<file path="config.mk">
export PLATFORM = ihp-sg13g2
export DESIGN_NAME = ajuste_horario_loader
export DESIGN_NICKNAME = d
export VERILOG_FILES = /design/src/rtl/ajuste_horario_loader_pkg.sv /design/src/rtl/ajuste_horario_loader_bcd_digit_wrap.sv /design/src/rtl/ajuste_horario_loader.sv
export SDC_FILE = /design/constraint.sdc
export NUM_CORES = 1
export LEC_CHECK = 0
export BUFFER_PORTS_ARGS = -buffer_cell sg13g2_buf_4
export CAP_MARGIN = 20
export CORE_MARGIN = 20
export CORE_UTILIZATION = 47
export DETAILED_ROUTE_END_ITERATION = 10
export PLACE_DENSITY_LB_ADDON = 0.25
export SYNTH_ARGS = -nofsm -noshare
export SYNTH_HDL_FRONTEND = slang
export SYNTH_HIERARCHICAL = 1
export SYNTH_SLANG_ARGS = --single-unit
export TNS_END_PERCENT = 1
</file>
<file path="constraint.sdc">
create_clock -name clk -period 3.6 [get_ports clk]
set_input_delay 0.54 -clock clk [delete_from_list [all_inputs] [get_ports clk]]
set_output_delay 0.54 -clock clk [all_outputs]
set_load 0.05 [all_outputs]
</file>
<file path="src/rtl/ajuste_horario_loader_pkg.sv">
// Shared encodings, digit limits and small helpers for the time-set loader.
package ajuste_horario_loader_pkg;

  localparam logic [2:0] ST_RUN    = 3'd0;
  localparam logic [2:0] ST_SET_HT = 3'd1;
  localparam logic [2:0] ST_SET_HU = 3'd2;
  localparam logic [2:0] ST_SET_MT = 3'd3;
  localparam logic [2:0] ST_SET_MU = 3'd4;
  localparam logic [2:0] ST_LOAD   = 3'd5;

  localparam logic [3:0] MU_MAX           = 4'd9;
  localparam logic [3:0] MT_MAX           = 4'd5;
  localparam logic [3:0] HU_MAX           = 4'd9;
  localparam logic [3:0] HU_MAX_AT_HT_MAX = 4'd3;
  localparam logic [3:0] PRESET_IDLE      = 4'hF;

  typedef struct packed {
    logic [3:0] ht;
    logic [3:0] hu;
    logic [3:0] mt;
    logic [3:0] mu;
  } shadow_t;

  typedef struct packed {
    logic [3:0] preset;
    logic [3:0] clear;
  } load_pair_t;

  // Digit index shown to the display blink logic for a given state.
  function automatic logic [1:0] sel_of_state(input logic [2:0] st);
    logic [1:0] sel;
    case (st)
      ST_SET_HT: sel = 2'd3;
      ST_SET_HU: sel = 2'd2;
      ST_SET_MT: sel = 2'd1;
      ST_SET_MU: sel = 2'd0;
      ST_LOAD:   sel = 2'd0;
      default:   sel = 2'd3;
    endcase
    return sel;
  endfunction

  // Active-low preset/clear pair that forces a JK counter to digit d.
  function automatic load_pair_t load_pair(input logic [3:0] d, input logic active);
    load_pair_t p;
    if (active) begin
      p.preset = ~d;
      p.clear  = d;
    end else begin
      p.preset = PRESET_IDLE;
      p.clear  = PRESET_IDLE;
    end
    return p;
  endfunction

endpackage

</file>
<file path="src/rtl/ajuste_horario_loader_bcd_digit_wrap.sv">
// One BCD digit incrementer: returns value+1, wrapping to 0 past max_val.
module bcd_digit_wrap
  import ajuste_horario_loader_pkg::*;
(
  input  logic [3:0] value,
  input  logic [3:0] max_val,
  input  logic       inc,
  output logic [3:0] next
);

  // A value already above the limit (limit lowered by the hour-tens digit) also wraps.
  always_comb begin
    next = value;
    if (inc) begin
      if (value >= max_val) begin
        next = 4'd0;
      end else begin
        next = value + 4'd1;
      end
    end else begin
      next = value;
    end
  end

endmodule

</file>
<file path="src/rtl/ajuste_horario_loader.sv">
// Time-set writer: edits shadow BCD digits with two buttons and pulses the
// counters' active-low preset/clear inputs to load them.
module ajuste_horario_loader
  import ajuste_horario_loader_pkg::*;
#(
  parameter int LOAD_CYCLES = 1,
  parameter int HT_MAX      = 2
) (
  input  logic        clk,
  input  logic        reset,
  input  logic        btn_mode,
  input  logic        btn_inc,
  output logic [3:0]  presetUm,
  output logic [3:0]  clearUm,
  output logic [3:0]  presetDm,
  output logic [3:0]  clearDm,
  output logic [3:0]  presetUh,
  output logic [3:0]  clearUh,
  output logic [3:0]  presetDh,
  output logic [3:0]  clearDh,
  output logic        set_active,
  output logic [1:0]  sel_digit,
  output logic [15:0] shadow
);

  localparam logic [3:0] HT_MAX_D  = 4'(HT_MAX);
  localparam logic [3:0] LOAD_LAST = 4'(LOAD_CYCLES - 1);

  logic       mode_q;
  logic       inc_q;
  logic [2:0] state;
  logic [2:0] state_n;
  logic [3:0] load_cnt;
  logic [3:0] load_cnt_n;
  shadow_t    dig;
  shadow_t    dig_n;

  logic       mode_edge;
  logic       inc_edge;
  logic       inc_ht;
  logic       inc_hu;
  logic       inc_mt;
  logic       inc_mu;
  logic [3:0] hu_limit;
  logic [3:0] ht_wrap;
  logic [3:0] hu_wrap;
  logic [3:0] mt_wrap;
  logic [3:0] mu_wrap;
  logic       load_n;
  load_pair_t lp_um;
  load_pair_t lp_dm;
  load_pair_t lp_uh;
  load_pair_t lp_dh;

  // A simultaneous mode edge wins; the inc edge of that cycle is dropped.
  assign mode_edge = btn_mode & ~mode_q;
  assign inc_edge  = btn_inc & ~inc_q & ~mode_edge;

  assign inc_ht = inc_edge & (state == ST_SET_HT);
  assign inc_hu = inc_edge & (state == ST_SET_HU);
  assign inc_mt = inc_edge & (state == ST_SET_MT);
  assign inc_mu = inc_edge & (state == ST_SET_MU);

  assign hu_limit = (dig.ht == HT_MAX_D) ? HU_MAX_AT_HT_MAX : HU_MAX;

  bcd_digit_wrap u_wrap_ht (.value(dig.ht), .max_val(HT_MAX_D), .inc(inc_ht), .next(ht_wrap));
  bcd_digit_wrap u_wrap_hu (.value(dig.hu), .max_val(hu_limit), .inc(inc_hu), .next(hu_wrap));
  bcd_digit_wrap u_wrap_mt (.value(dig.mt), .max_val(MT_MAX),   .inc(inc_mt), .next(mt_wrap));
  bcd_digit_wrap u_wrap_mu (.value(dig.mu), .max_val(MU_MAX),   .inc(inc_mu), .next(mu_wrap));

  // Raising hour tens to its maximum pulls an out-of-range hour unit down to 3.
  always_comb begin
    dig_n    = dig;
    dig_n.ht = ht_wrap;
    dig_n.mt = mt_wrap;
    dig_n.mu = mu_wrap;
    if (inc_ht && (ht_wrap == HT_MAX_D) && (dig.hu > HU_MAX_AT_HT_MAX)) begin
      dig_n.hu = HU_MAX_AT_HT_MAX;
    end else begin
      dig_n.hu = hu_wrap;
    end
  end

  always_comb begin
    state_n    = state;
    load_cnt_n = load_cnt;
    case (state)
      ST_RUN: begin
        if (mode_edge) begin
          state_n = ST_SET_HT;
        end else begin
          state_n = ST_RUN;
        end
      end
      ST_SET_HT, ST_SET_HU, ST_SET_MT: begin
        if (mode_edge) begin
          state_n = state + 3'd1;
        end else begin
          state_n = state;
        end
      end
      ST_SET_MU: begin
        if (mode_edge) begin
          state_n    = ST_LOAD;
          load_cnt_n = LOAD_LAST;
        end else begin
          state_n = ST_SET_MU;
        end
      end
      ST_LOAD: begin
        if (load_cnt == 4'd0) begin
          state_n = ST_RUN;
        end else begin
          load_cnt_n = load_cnt - 4'd1;
        end
      end
      default: begin
        state_n    = ST_RUN;
        load_cnt_n = 4'd0;
      end
    endcase
  end

  assign load_n = (state_n == ST_LOAD);
  assign lp_um  = load_pair(dig_n.mu, load_n);
  assign lp_dm  = load_pair(dig_n.mt, load_n);
  assign lp_uh  = load_pair(dig_n.hu, load_n);
  assign lp_dh  = load_pair(dig_n.ht, load_n);

  // Outputs are registered from the next-state view so they track the state register.
  always_ff @(posedge clk) begin
    if (reset) begin
      mode_q     <= 1'b0;
      inc_q      <= 1'b0;
      state      <= ST_RUN;
      load_cnt   <= 4'd0;
      dig        <= '0;
      set_active <= 1'b0;
      sel_digit  <= 2'd3;
      presetUm   <= PRESET_IDLE;
      clearUm    <= PRESET_IDLE;
      presetDm   <= PRESET_IDLE;
      clearDm    <= PRESET_IDLE;
      presetUh   <= PRESET_IDLE;
      clearUh    <= PRESET_IDLE;
      presetDh   <= PRESET_IDLE;
      clearDh    <= PRESET_IDLE;
    end else begin
      mode_q     <= btn_mode;
      inc_q      <= btn_inc;
      state      <= state_n;
      load_cnt   <= load_cnt_n;
      dig        <= dig_n;
      set_active <= (state_n != ST_RUN);
      sel_digit  <= sel_of_state(state_n);
      presetUm   <= lp_um.preset;
      clearUm    <= lp_um.clear;
      presetDm   <= lp_dm.preset;
      clearDm    <= lp_dm.clear;
      presetUh   <= lp_uh.preset;
      clearUh    <= lp_uh.clear;
      presetDh   <= lp_dh.preset;
      clearDh    <= lp_dh.clear;
    end
  end

  assign shadow = dig;

endmodule
</file>
After elaboration in Yosys (flattened, before gate mapping)
Cells that the tools add are included.
Widths: inputs -> output; s select.
{"block": "word_totals", "regBits": 60, "inputBits": 4, "elab_cells": 87}
{"block": "classes", "add_sub_neg": 6, "n_lt_le_gt_ge": 5, "eq_ne": 13, "muxes": 19, "n_bitwise": 16, "reduce_logical": 10}
{"operator": "$mux 4", "count": 12}
{"operator": "$add 4x1->4 const B", "count": 4}
{"operator": "$not 4->4", "count": 4}
{"operator": "$eq 3x2->1 const B", "count": 4}
{"operator": "$eq 3x3->1 const B", "count": 4}
{"operator": "$pmux 3 s4", "count": 1}
{"operator": "$pmux 4 s3", "count": 1}
{"operator": "$eq 4x2->1 const B", "count": 2}
{"operator": "$and 1x1->1", "count": 7}
{"operator": "$mux 3", "count": 2}
{"operator": "$pmux 2 s3", "count": 1}
{"operator": "$not 1->1", "count": 5}
{"operator": "$ge 4x2->1 const B", "count": 1}
{"operator": "$ge 4x3->1 const B", "count": 1}
{"operator": "$ge 4x4->1", "count": 1}
{"operator": "$ge 4x4->1 const B", "count": 1}
{"operator": "$gt 4x2->1 const B", "count": 1}
{"operator": "$logic_not 4->1", "count": 1}
{"operator": "$ne 2x2->1 const B", "count": 2}
{"operator": "$reduce_or 2->1", "count": 2}
{"operator": "$reduce_or 4->1", "count": 1}
{"operator": "$sub 4x1->4 const B", "count": 1}
{"operator": "$add 3x1->3 const B", "count": 1}
{"operator": "$eq 3x1->1 const B", "count": 1}
{"operator": "6 further kinds", "count": 8}

Longest topological paths before layout
Gate-level depths: netlist of the first run.
{"block": "logic_depth", "depth_word": 11, "ltp_mapped": 10, "ltp_nobuf": 10}

Cells and area by module
The synthesis of the first run kept the hierarchy.
{"mod": "ajuste_horario_loader", "n_inst": 1, "cells_per_inst": 198, "area_per_inst_um2": 4447.0, "seq_area_each_um2": 2939.3}
{"mod": "bcd_digit_wrap", "n_inst": 4, "cells_per_inst": 49, "area_per_inst_um2": 462.6, "seq_area_each_um2": 0.0}

Worst setup path before layout of the first run
No wires, ideal clock.
{"block": "synth_path", "path_kind": "input -> register", "from": "input port btn_inc", "to": "register presetUh[2]", "t_arrival_ns": 1.860, "required_time_ns": 3.477, "slack_ns": 1.617, "cell_stages": 9, "path_cell_list": "nand3b_1 -> nor4_2 -> and2_1 -> o21ai_1 -> a221oi_1 -> nand2b_1 -> nor4_1 -> and2_1 -> nand3b_1"}
{"element": "start: declaration", "line_no": "ajuste_horario_loader.sv:12", "rtl": "input logic btn_inc,"}
{"element": "end signal: assignment", "line_no": "ajuste_horario_loader.sv:160", "rtl": "presetUh <= lp_uh.preset;"}
{"element": "end: declaration", "line_no": "ajuste_horario_loader.sv:17", "rtl": "output logic [3:0] presetUh,"}

==> results of run 1 <==
[path summary, 6_finish.rpt]
path,startpoint,end,slack (ps),cells past startpoint
min,load_cnt[3],load_cnt[3],300,2
max,state[0],presetUh[3],1620,9
min reg2reg,load_cnt[3],load_cnt[3],300,2
max reg2reg,state[0],presetUh[3],1620,9
[final cells by class]
class                   count  area, um^2  area share, %
repair buffers             68       885.4          10.77
tie cells                 137       994.3          12.10
multi-input cells         289        2832          34.47
inverters                  28       152.4          1.855
clock buffers              17       391.9          4.769
flip-flops and latches     60        2939          35.77
clock inverters             4       21.77         0.2650
[stage by stage]
stage	worst slack [ps]	cell area, um^2
2_1_floorplan	1617	7278
3_3_place_gp	1389	7804
5_1_grt	1478	8217
6_report	1622	8217
3_5_place_dp	1326	7804
4_1_cts	1613	8217
[cells in the mapped netlist, types with 2 or more instances]
| library cell | instances |
|---|---|
| dfrbpq_1 | 60 |
| o21ai_1 | 42 |
| nor2_1 | 38 |
| nor2b_1 | 32 |
| inv_1 | 28 |
| a21oi_1 | 25 |
| nand2_1 | 25 |
| nand2b_1 | 19 |
| nand2b_2 | 18 |
| a221oi_1 | 16 |
| nor3_1 | 12 |
| and2_1 | 9 |
| nand3b_1 | 8 |
| buf_8 | 7 |
| nand3_1 | 7 |
| a22oi_1 | 6 |
| nand2_2 | 6 |
| or2_2 | 6 |
| a21o_1 | 5 |
| nor2b_2 | 5 |
| buf_16 | 3 |
| buf_4 | 3 |
| or2_1 | 3 |
| buf_1 | 2 |
[layer usage]
metal	up-vias	wire (um)	share of wire, %	track usage, %
Metal1	1660	-	-	-
Metal2	1230	6098	56	16.55
Metal3	84	4415	41	9.622
Metal4	0	341	3.1	0
Metal5	-	0	0	0
[worst max-delay path: cells and delay by family (launching register included)]
kind / cells / cell delay [ps]
compound gates: 2 / 270
simple gates: 7 / 1330
flops: 1 / 270
[report_power, final]
group / switching (mW) / internal, mW
Clock: 0.188 / 0.337
Combinational: 0.0453 / 0.0236
Sequential: 0.00393 / 0.855
Total: 0.237 / 1.22
[state kept, by name, summed over array words and instances (netlist names), 2 cells and up]
register	count
sel_digit	2
clearUm	4
state	3
clearDm	4
clearUh	4
shadow	16
presetUh	4
presetDm	4
presetUm	4
presetDh	4
load_cnt	4
clearDh	4
[kinds of logic after synthesis]
kind of cell / after synthesis / synth area share [%]
xor+xnor: 1 / 0.2305
compound gates: 94 / 15.38
buf+inv: 43 / 8.125
simple gates: 194 / 29.36
other cells: 2 / 0.2305
flops: 60 / 46.67
==> results.md, run 1 <==
* All-Layer GR Usage at between 6 and 7%
* Synth warn at 7
* Final wirelength at about 11000 um
* CP arrival at about 2200 ps
* # nets final at roughly 600
* Area growth from synthesis to layout at 30.48%
* Critical setup path kind: reg -> reg
* CP Cell Sequence: nand3b_1 -> nor4_2 -> and2_1 -> o21ai_1 -> a221oi_1 -> nand2b_1 -> nor4_1 -> and2_1 -> nand3b_1
* Initial core utilization at around 50%
* Pwr dens at ~180 nW/um^2
* Yosys top cell area share at roughly 47%
* Static Leakage at 315.6 nW
* Die W at ~160 um
* CTS H-Tree Depth at 4
* Inst Count DP at approximately 580
* CTS Buffer Depth at 2
* # clock sinks at 60
* Diodes inserted at 0
* Routed len/inst at between 15 and 20 um
* Antenna-violating nets left at 0
* Gpl congestion at around 0.47
* Initial antenna violation count at 0
* # fillers at between 600 and 700
* Worst hold margin at a little under 300 ps
* Mapped Area at roughly 6300 um^2
* Post-synth top flop: dfrbpq_1
* Most common cell after layout, fill and taps aside: tiehi
* CP Data Required Time at 3800 ps
* Final period utilization at between 50% and 60%
* Largest area contributor in the netlist: dfrbpq_1
* Post-CTS Setup Bufs at 0
* Vias in the first global route at 2854
* HP Class: reg -> reg
* Vias per Instance at just under 5
* # Taps at 0
* Skew final at slightly below 5 ps
* CP startpoint kind: flip-flop
* DR vias at between 2000 and 3000
* Layout Cells excl Fill at approximately 600
* Share of layout cells above drive strength 1 at 17.91%
* Area contributors post-synth: dfrbpq_1 (47%), o21ai_1 (6.1%), nor2b_1 (4.6%)
* Slew margin rel. at between 80 and 90%
* Io pins at 55
* Worst-path clk slew at roughly 30 ps
* First DRT Iteration DRCs at 183
* Worst Setup End Kind: flip-flop
* Worst-margin pin slew at approximately 460 ps
* Outcome: finished with violations
* Largest stage delay, worst path at 300 ps
* RSZ-0062 raised after global routing: no
* MaxCap Viol Count at 0
* Clk root buf: buf_4
* Final Setup Violations at 0
* TNS Setup at 0 ps
* # port buffers at 54
* Total CTS buffers at 17
* Fin util at about 65%
* Cell Rows at 29
* VDD IR-drop max at 3556 uV
* Fmax at around 510 MHz
* Die Y at between 150 and 200 um
* First-pass GRT wire length at 17450 um
* Netlist cell types at 33
* Core ar. at about 13000 um^2
* Seq cells post-synth at 60
* Final hold vios at 0
* Worst skew pair latency at 330 ps
* Tmin final at between 1500 and 2000 ps
* Syn_area_per_cell at between 15 and 20 um^2
* CTS tree: built
* GRT overflow at 0
* Post-synthesis sequential area ratio at between 40% and 50%
* Hpwl dp at ~8500 um
* Failing checks: max-fanout violations
* CTS-repair resized insts at 0
* Critical-path cell with the highest stage delay: nor4_2
* Crit path max fanout at 8
* DR pass1 iterations at 4
* Post-CTS Hold Fix Bufs at 0
* Die area at 24260 um^2
* Total power at 1.453 mW
* Post-Syn Instances at roughly 390
* Pins Over Slew Limit at 0
* Most frequent cells in the layout: tiehi (86), dfrbpq_1 (60), buf_4 (55)
* Drt drc at 0
* Largest net degree at the start of global routing at 17
* Max-fanout violation count at 1
Power figures use the tool's default switching activity.
==> inputs of run 2 (changes only) <==
==> constraint.sdc (replaced) <==
create_clock -name clk -period 1.6 [get_ports clk]
set_input_delay 0.24 -clock clk [delete_from_list [all_inputs] [get_ports clk]]
set_output_delay 0.24 -clock clk [all_outputs]
set_load 0.05 [all_outputs]
==> results.md, run 2 (synthesized netlist as in run 1, its figures left out) <==
* Outcome: finished with violations
* Failing checks: max-fanout violations
* RR Endpoint: presetUh[0]
* # port buffers at 54 (unchanged)
* CP arrival at 1760 ps (-420 ps)
* Final period utilization at 96.98% (+42 points)
* First DRT Iteration DRCs at 119 (-35%)
* Gpl congestion at 0.4771 (+0.68%)
* Static Leakage at 302.3 nW (-4.2%)
* Reg-to-reg slack, setup at 50 ps (-1570 ps)
* CP Data Required Time at 1810 ps (-1990 ps)
* Drt drc at 0 (unchanged)
* Total CTS buffers at 17 (unchanged)
* Worst skew pair latency at 320 ps (about the same)
* Reg area at 2939 um^2 (unchanged)
* Post-CTS Hold Fix Bufs at 0 (unchanged)
* Slew margin rel. at 88.95% (+7.3 points)
* Largest net degree at the start of global routing at 17 (unchanged)
* Initial core utilization at 49.87% (unchanged)
* CTS tree: built
* DR vias at 3016 (+1.4%)
* MaxCap Viol Count at 0 (unchanged)
* # clock sinks at 60 (unchanged)
* GRT overflow at 0 (unchanged)
* Worst-margin pin slew at 277.2 ps (-182.1 ps)
* First-pass GRT wire length at 18030 um (+3.3%)
* Cell Rows at 29 (unchanged)
* CTS Buffer Depth at 2 (unchanged)
* Core ar. at 12630 um^2 (unchanged)
* Initial antenna violation count at 0 (unchanged)
* Layout Cells excl Fill at 634 (+5.1%)
* Worst-path clk slew at 30 ps (about the same)
* Routed len/inst at 17.66 um (-1.9%)
* Area growth from synthesis to layout at 35.35%
* Inst Count DP at 609 (+4.6%)
* CTS H-Tree Depth at 4 (unchanged)
* CP startpoint kind: flip-flop
* Worst Setup EP: presetUh[0]
* Most frequent cells in the layout: tiehi (86), dfrbpq_1 (60), buf_4 (57)
* Antenna-violating nets left at 0 (unchanged)
* Worst r2r src: inc_q
* Critical setup path kind: reg -> reg
* Final wirelength at 11200 um (+3.2%)
* All-Layer GR Usage at 6.529% (+0.19 points)
* Die area at 24260 um^2 (unchanged)
* RSZ-0062 raised after global routing: yes
* Crit path max fanout at 6 (-2)
* Die W at 155.8 um (unchanged)
* Share of layout cells above drive strength 1 at 19.09% (+1.2 points)
* Max reg flops at 16 (unchanged)
* Crit path from: inc_q
* Die Y at 155.8 um (unchanged)
* Hpwl dp at 9047 um (+6.4%)
* DR pass1 iterations at 4 (unchanged)
* VDD IR-drop max at 9625 uV (+170%)
* # Taps at 0 (unchanged)
* Clk root buf: buf_4
* Skew final at 2.674 ps (-2.167 ps)
* R2R cell count at 11 (+2)
* # nets final at 636 (+5.1%)
* Hold Path Origin: reset
* Vias in the first global route at 2998 (+5.0%)
* HP Class: in -> reg
* Fmax at 644.5 MHz (+27%)
* Worst Setup End Kind: flip-flop
* Area taken by multi-input logic gates at 2859 um^2 (+0.96%)
* Vias per Instance at 4.757 (-3.5%)
* Pwr dens at 381.9 nW/um^2 (+120%)
* TNS Setup at 0 ps (unchanged)
* Io pins at 55 (unchanged)
* Tmin final at 1552 ps (-426.5 ps)
* Final Setup Violations at 0 (unchanged)
* Final hold vios at 0 (unchanged)
* Most common cell after layout, fill and taps aside: tiehi
* Diodes inserted at 0 (unchanged)
* Max-fanout violation count at 1 (unchanged)
* Fin util at 67.50% (+2.4 points)
* # fillers at 644 (-3.7%)
* Pins Over Slew Limit at 0 (unchanged)
run 2: layout make-up:
class                           count  share of cell area, %
Inverter                           28                  1.788
Tie cell                          137                  11.66
Timing Repair Buffer               99                  13.67
Clock buffer                       17                  4.598
Multi-Input combinational cell    289                  33.55
Clock inverter                      4                 0.2554
Sequential cell                    60                  34.48
run 2: repair_timing:
item,4_1_cts,5_1_grt
pin swaps,0,3
gates resized for setup,1,3
setup buffers,0,4
endpoints found under the hold margin,0,0
endpoints found under the setup margin,1,12
gates cloned,0,0
run 2: per-stage QoR:
step                hold slack (ps)  setup WS (ps)  power (mW)  area (um^2)
floorplan                     267.8         -54.43       2.072         7290
global placement              292.3         -31.76       2.101         8063
detailed placement            293.4         -123.3       2.103         8063
CTS                           57.41          15.79       3.279         8479
global route                  47.68         -52.16       3.370         8524
finish                        71.63          48.39       3.255         8524
run 2: critical path: stages (launching register included):
cell and delay [ps]:
dfrbpq_1 170, nand3b_1 130, nor4_2 160, buf_2 160, buf_1 80, o21ai_1 50, a22oi_1 90, o21ai_1 100
nor4_2 170, buf_2 120, a21oi_2 80, nand2b_2 120
run 2: power by group:
group	switching, mW	internal [mW]
combinational	0.106	0.0587
clock	0.402	0.758
sequential	0.00758	1.92
total	0.515	2.74
run 2: how the worst min path moves through the flow:
stage,end,slack (ps),cells after the start
after floorplan,load_cnt[3],270,2
after global placement,load_cnt[3],290,2
after detailed placement,load_cnt[3],290,2
after CTS,set_active,60,2
after global routing,set_active,50,2
final,set_active,70,2
run 2: layer usage:
metal / GRT usage (%) / up-vias / wire (um) / part of all wire [%]
Metal4: 0 / 0 / 192 / 1.7
Metal1: - / 1725 / - / -
Metal5: 0 / - / 0 / 0
Metal3: 9.884 / 39 / 4518 / 40
Metal2: 17.10 / 1252 / 6488 / 58
==> inputs of run 3 (changes only) <==
==> constraint.sdc (replaced) <==
create_clock -name clk -period 1.7 [get_ports clk]
set_input_delay 0.255 -clock clk [delete_from_list [all_inputs] [get_ports clk]]
set_output_delay 0.255 -clock clk [all_outputs]
set_load 0.05 [all_outputs]
==> results.md, run 3 (synthesized netlist as in run 1, its figures left out) <==
* Outcome: finished with violations
* Failing checks: max-fanout violations
* # fillers at 635 (-1.4%)
* CP arrival at 1750 ps (about the same)
* CTS Buffer Depth at 2 (unchanged)
* Slew margin rel. at 88.17% (-0.78 points)
* Critical setup path kind: reg -> reg
* CP Cell Sequence: nand3b_1 -> nor4_2 -> buf_2 -> o21ai_1 -> a22oi_1 -> o21ai_1 -> nor4_2 -> a21oi_1 -> nand2b_2
* Area growth from synthesis to layout at 33.28%
* Cell Rows at 29 (unchanged)
* Top delay family on crit path: simple AND/OR/NAND/NOR gates
* Share of layout cells above drive strength 1 at 18.49% (-0.60 points)
* CTS tree: built
* Final wirelength at 11230 um (+0.29%)
* Fmax at 648.4 MHz (+0.61%)
* # port buffers at 54 (unchanged)
* Worst hold margin at 78.22 ps (+6.592 ps)
* First DRT Iteration DRCs at 209 (+76%)
* Inst Count DP at 601 (-1.3%)
* CTS-repair resized insts at 0 (-1)
* Tmin final at 1542 ps (-9.386 ps)
* Hpwl dp at 9039 um (about the same)
* Antenna-violating nets left at 0 (unchanged)
* Reg area at 2939 um^2 (unchanged)
* Post-CTS Setup Bufs at 0 (unchanged)
* Pwr dens at 366.6 nW/um^2 (-4.0%)
* CP Data Required Time at 1900 ps (+90 ps)
* Skew final at 14.55 ps (+11.88 ps)
* Critical-path cell with the highest stage delay: nor4_2
* RSZ-0062 raised after global routing: yes
* Die W at 155.8 um (unchanged)
* Post-CTS Hold Fix Bufs at 0 (unchanged)
* Max-fanout violation count at 1 (unchanged)
* HP Class: in -> reg
* Worst skew pair latency at 330 ps (about the same)
* Largest net degree at the start of global routing at 17 (unchanged)
* Total CTS buffers at 17 (unchanged)
* Final Setup Violations at 0 (unchanged)
* Most frequent cells in the layout: tiehi (86), dfrbpq_1 (60), buf_4 (55)
* Final period utilization at 90.72% (-6.3 points)
* Initial core utilization at 49.87% (unchanged)
* Largest stage delay, worst path at 200 ps (+30 ps)
* Io pins at 55 (unchanged)
* Total power at 3.077 mW (-5.5%)
* Die area at 24260 um^2 (unchanged)
* Crit path setup slack, layout at 157.8 ps (+109.4 ps)
* Pins Over Slew Limit at 0 (unchanged)
* Static Leakage at 313.0 nW (+3.5%)
* WP buf/inv at 1 (-2)
* Gpl congestion at 0.4736 (-0.73%)
* Final hold vios at 0 (unchanged)
* CTS H-Tree Depth at 4 (unchanged)
* Crit path max fanout at 6 (unchanged)
* Clk root buf: buf_4
* Most common cell after layout, fill and taps aside: tiehi
* DR vias at 2986 (-0.99%)
* DR pass1 iterations at 5 (+1)
* CP startpoint kind: flip-flop
* Vias in the first global route at 2849 (-5.0%)
* Layout Cells excl Fill at 622 (-1.9%)
* # clock sinks at 60 (unchanged)
* Routed len/inst at 18.06 um (+2.2%)
* Die Y at 155.8 um (unchanged)
* DP Worst Slack at -96.30 ps (+26.96 ps)
* VDD IR-drop max at 7625 uV (-21%)
* # nets final at 624 (-1.9%)
* Max reg flops at 16 (unchanged)
* All-Layer GR Usage at 6.633% (+0.10 points)
* Drt drc at 0 (unchanged)
* Diodes inserted at 0 (unchanged)
* Worst-path clk slew at 30 ps (about the same)
* MaxCap Viol Count at 0 (unchanged)
* Core ar. at 12630 um^2 (unchanged)
* Worst Setup End Kind: flip-flop
* Worst-margin pin slew at 296.7 ps (+19.50 ps)
* First-pass GRT wire length at 18200 um (+0.96%)
* Area taken by multi-input logic gates at 2849 um^2 (-0.38%)
* # Taps at 0 (unchanged)
* Initial antenna violation count at 0 (unchanged)
* Fin util at 66.47% (-1.0 points)
* GRT overflow at 0 (unchanged)
* Vias per Instance at 4.801 (+0.92%)
-- run 3: power by group --
group          internal (mW)  switching (mW)  total [mW]
Clock                  0.714           0.393        1.11
Sequential              1.81         0.00685        1.82
Combinational         0.0526          0.0998       0.152
Total                   2.58           0.500        3.08
-- run 3: worst paths after layout --
| kind | end | start | cells after the start | slack (ps) |
|---|---|---|---|---|
| min reg2reg | load_cnt[3] | load_cnt[3] | 2 | 290 |
| max reg2reg | presetUh[1] | inc_q | 9 | 160 |
| min | inc_q | btn_inc | 2 | 80 |
| max | presetUh[1] | inc_q | 9 | 160 |
-- run 3: final cells by class --
| cell class | count | share of cell area [%] |
|---|---|---|
| sequential | 60 | 35.02 |
| multi-input combinational | 289 | 33.94 |
| timing repair buffer | 87 | 12.45 |
| tie | 137 | 11.85 |
| clock buffer | 17 | 4.669 |
| inverter | 28 | 1.816 |
| clock inverter | 4 | 0.2594 |
-- run 3: worst reg2reg max path, stage delays in order, from the launching register on --
cell and delay (ps):
dfrbpq_1 170, nand3b_1 140, nor4_2 180, buf_2 160
o21ai_1 90, a22oi_1 100, o21ai_1 100, nor4_2 200
a21oi_1 150, nand2b_2 130
-- run 3: per-layer routing --
metal	wire length, um	part of all wire, %	up-vias	track usage [%]
Metal1	-	-	1705	-
Metal2	6482	58	1204	18.07
Metal3	4403	39	77	9.505
Metal4	346	3.1	0	0
Metal5	0	0	-	0
-- run 3: per-stage QoR --
stage / area, um^2 / TNS [ps]
after floorplan: 7278 / 0
after global placement: 7962 / -360.2
after detailed placement: 7962 / -520.9
after CTS: 8375 / 0
after global routing: 8393 / -1.396
final: 8393 / 0
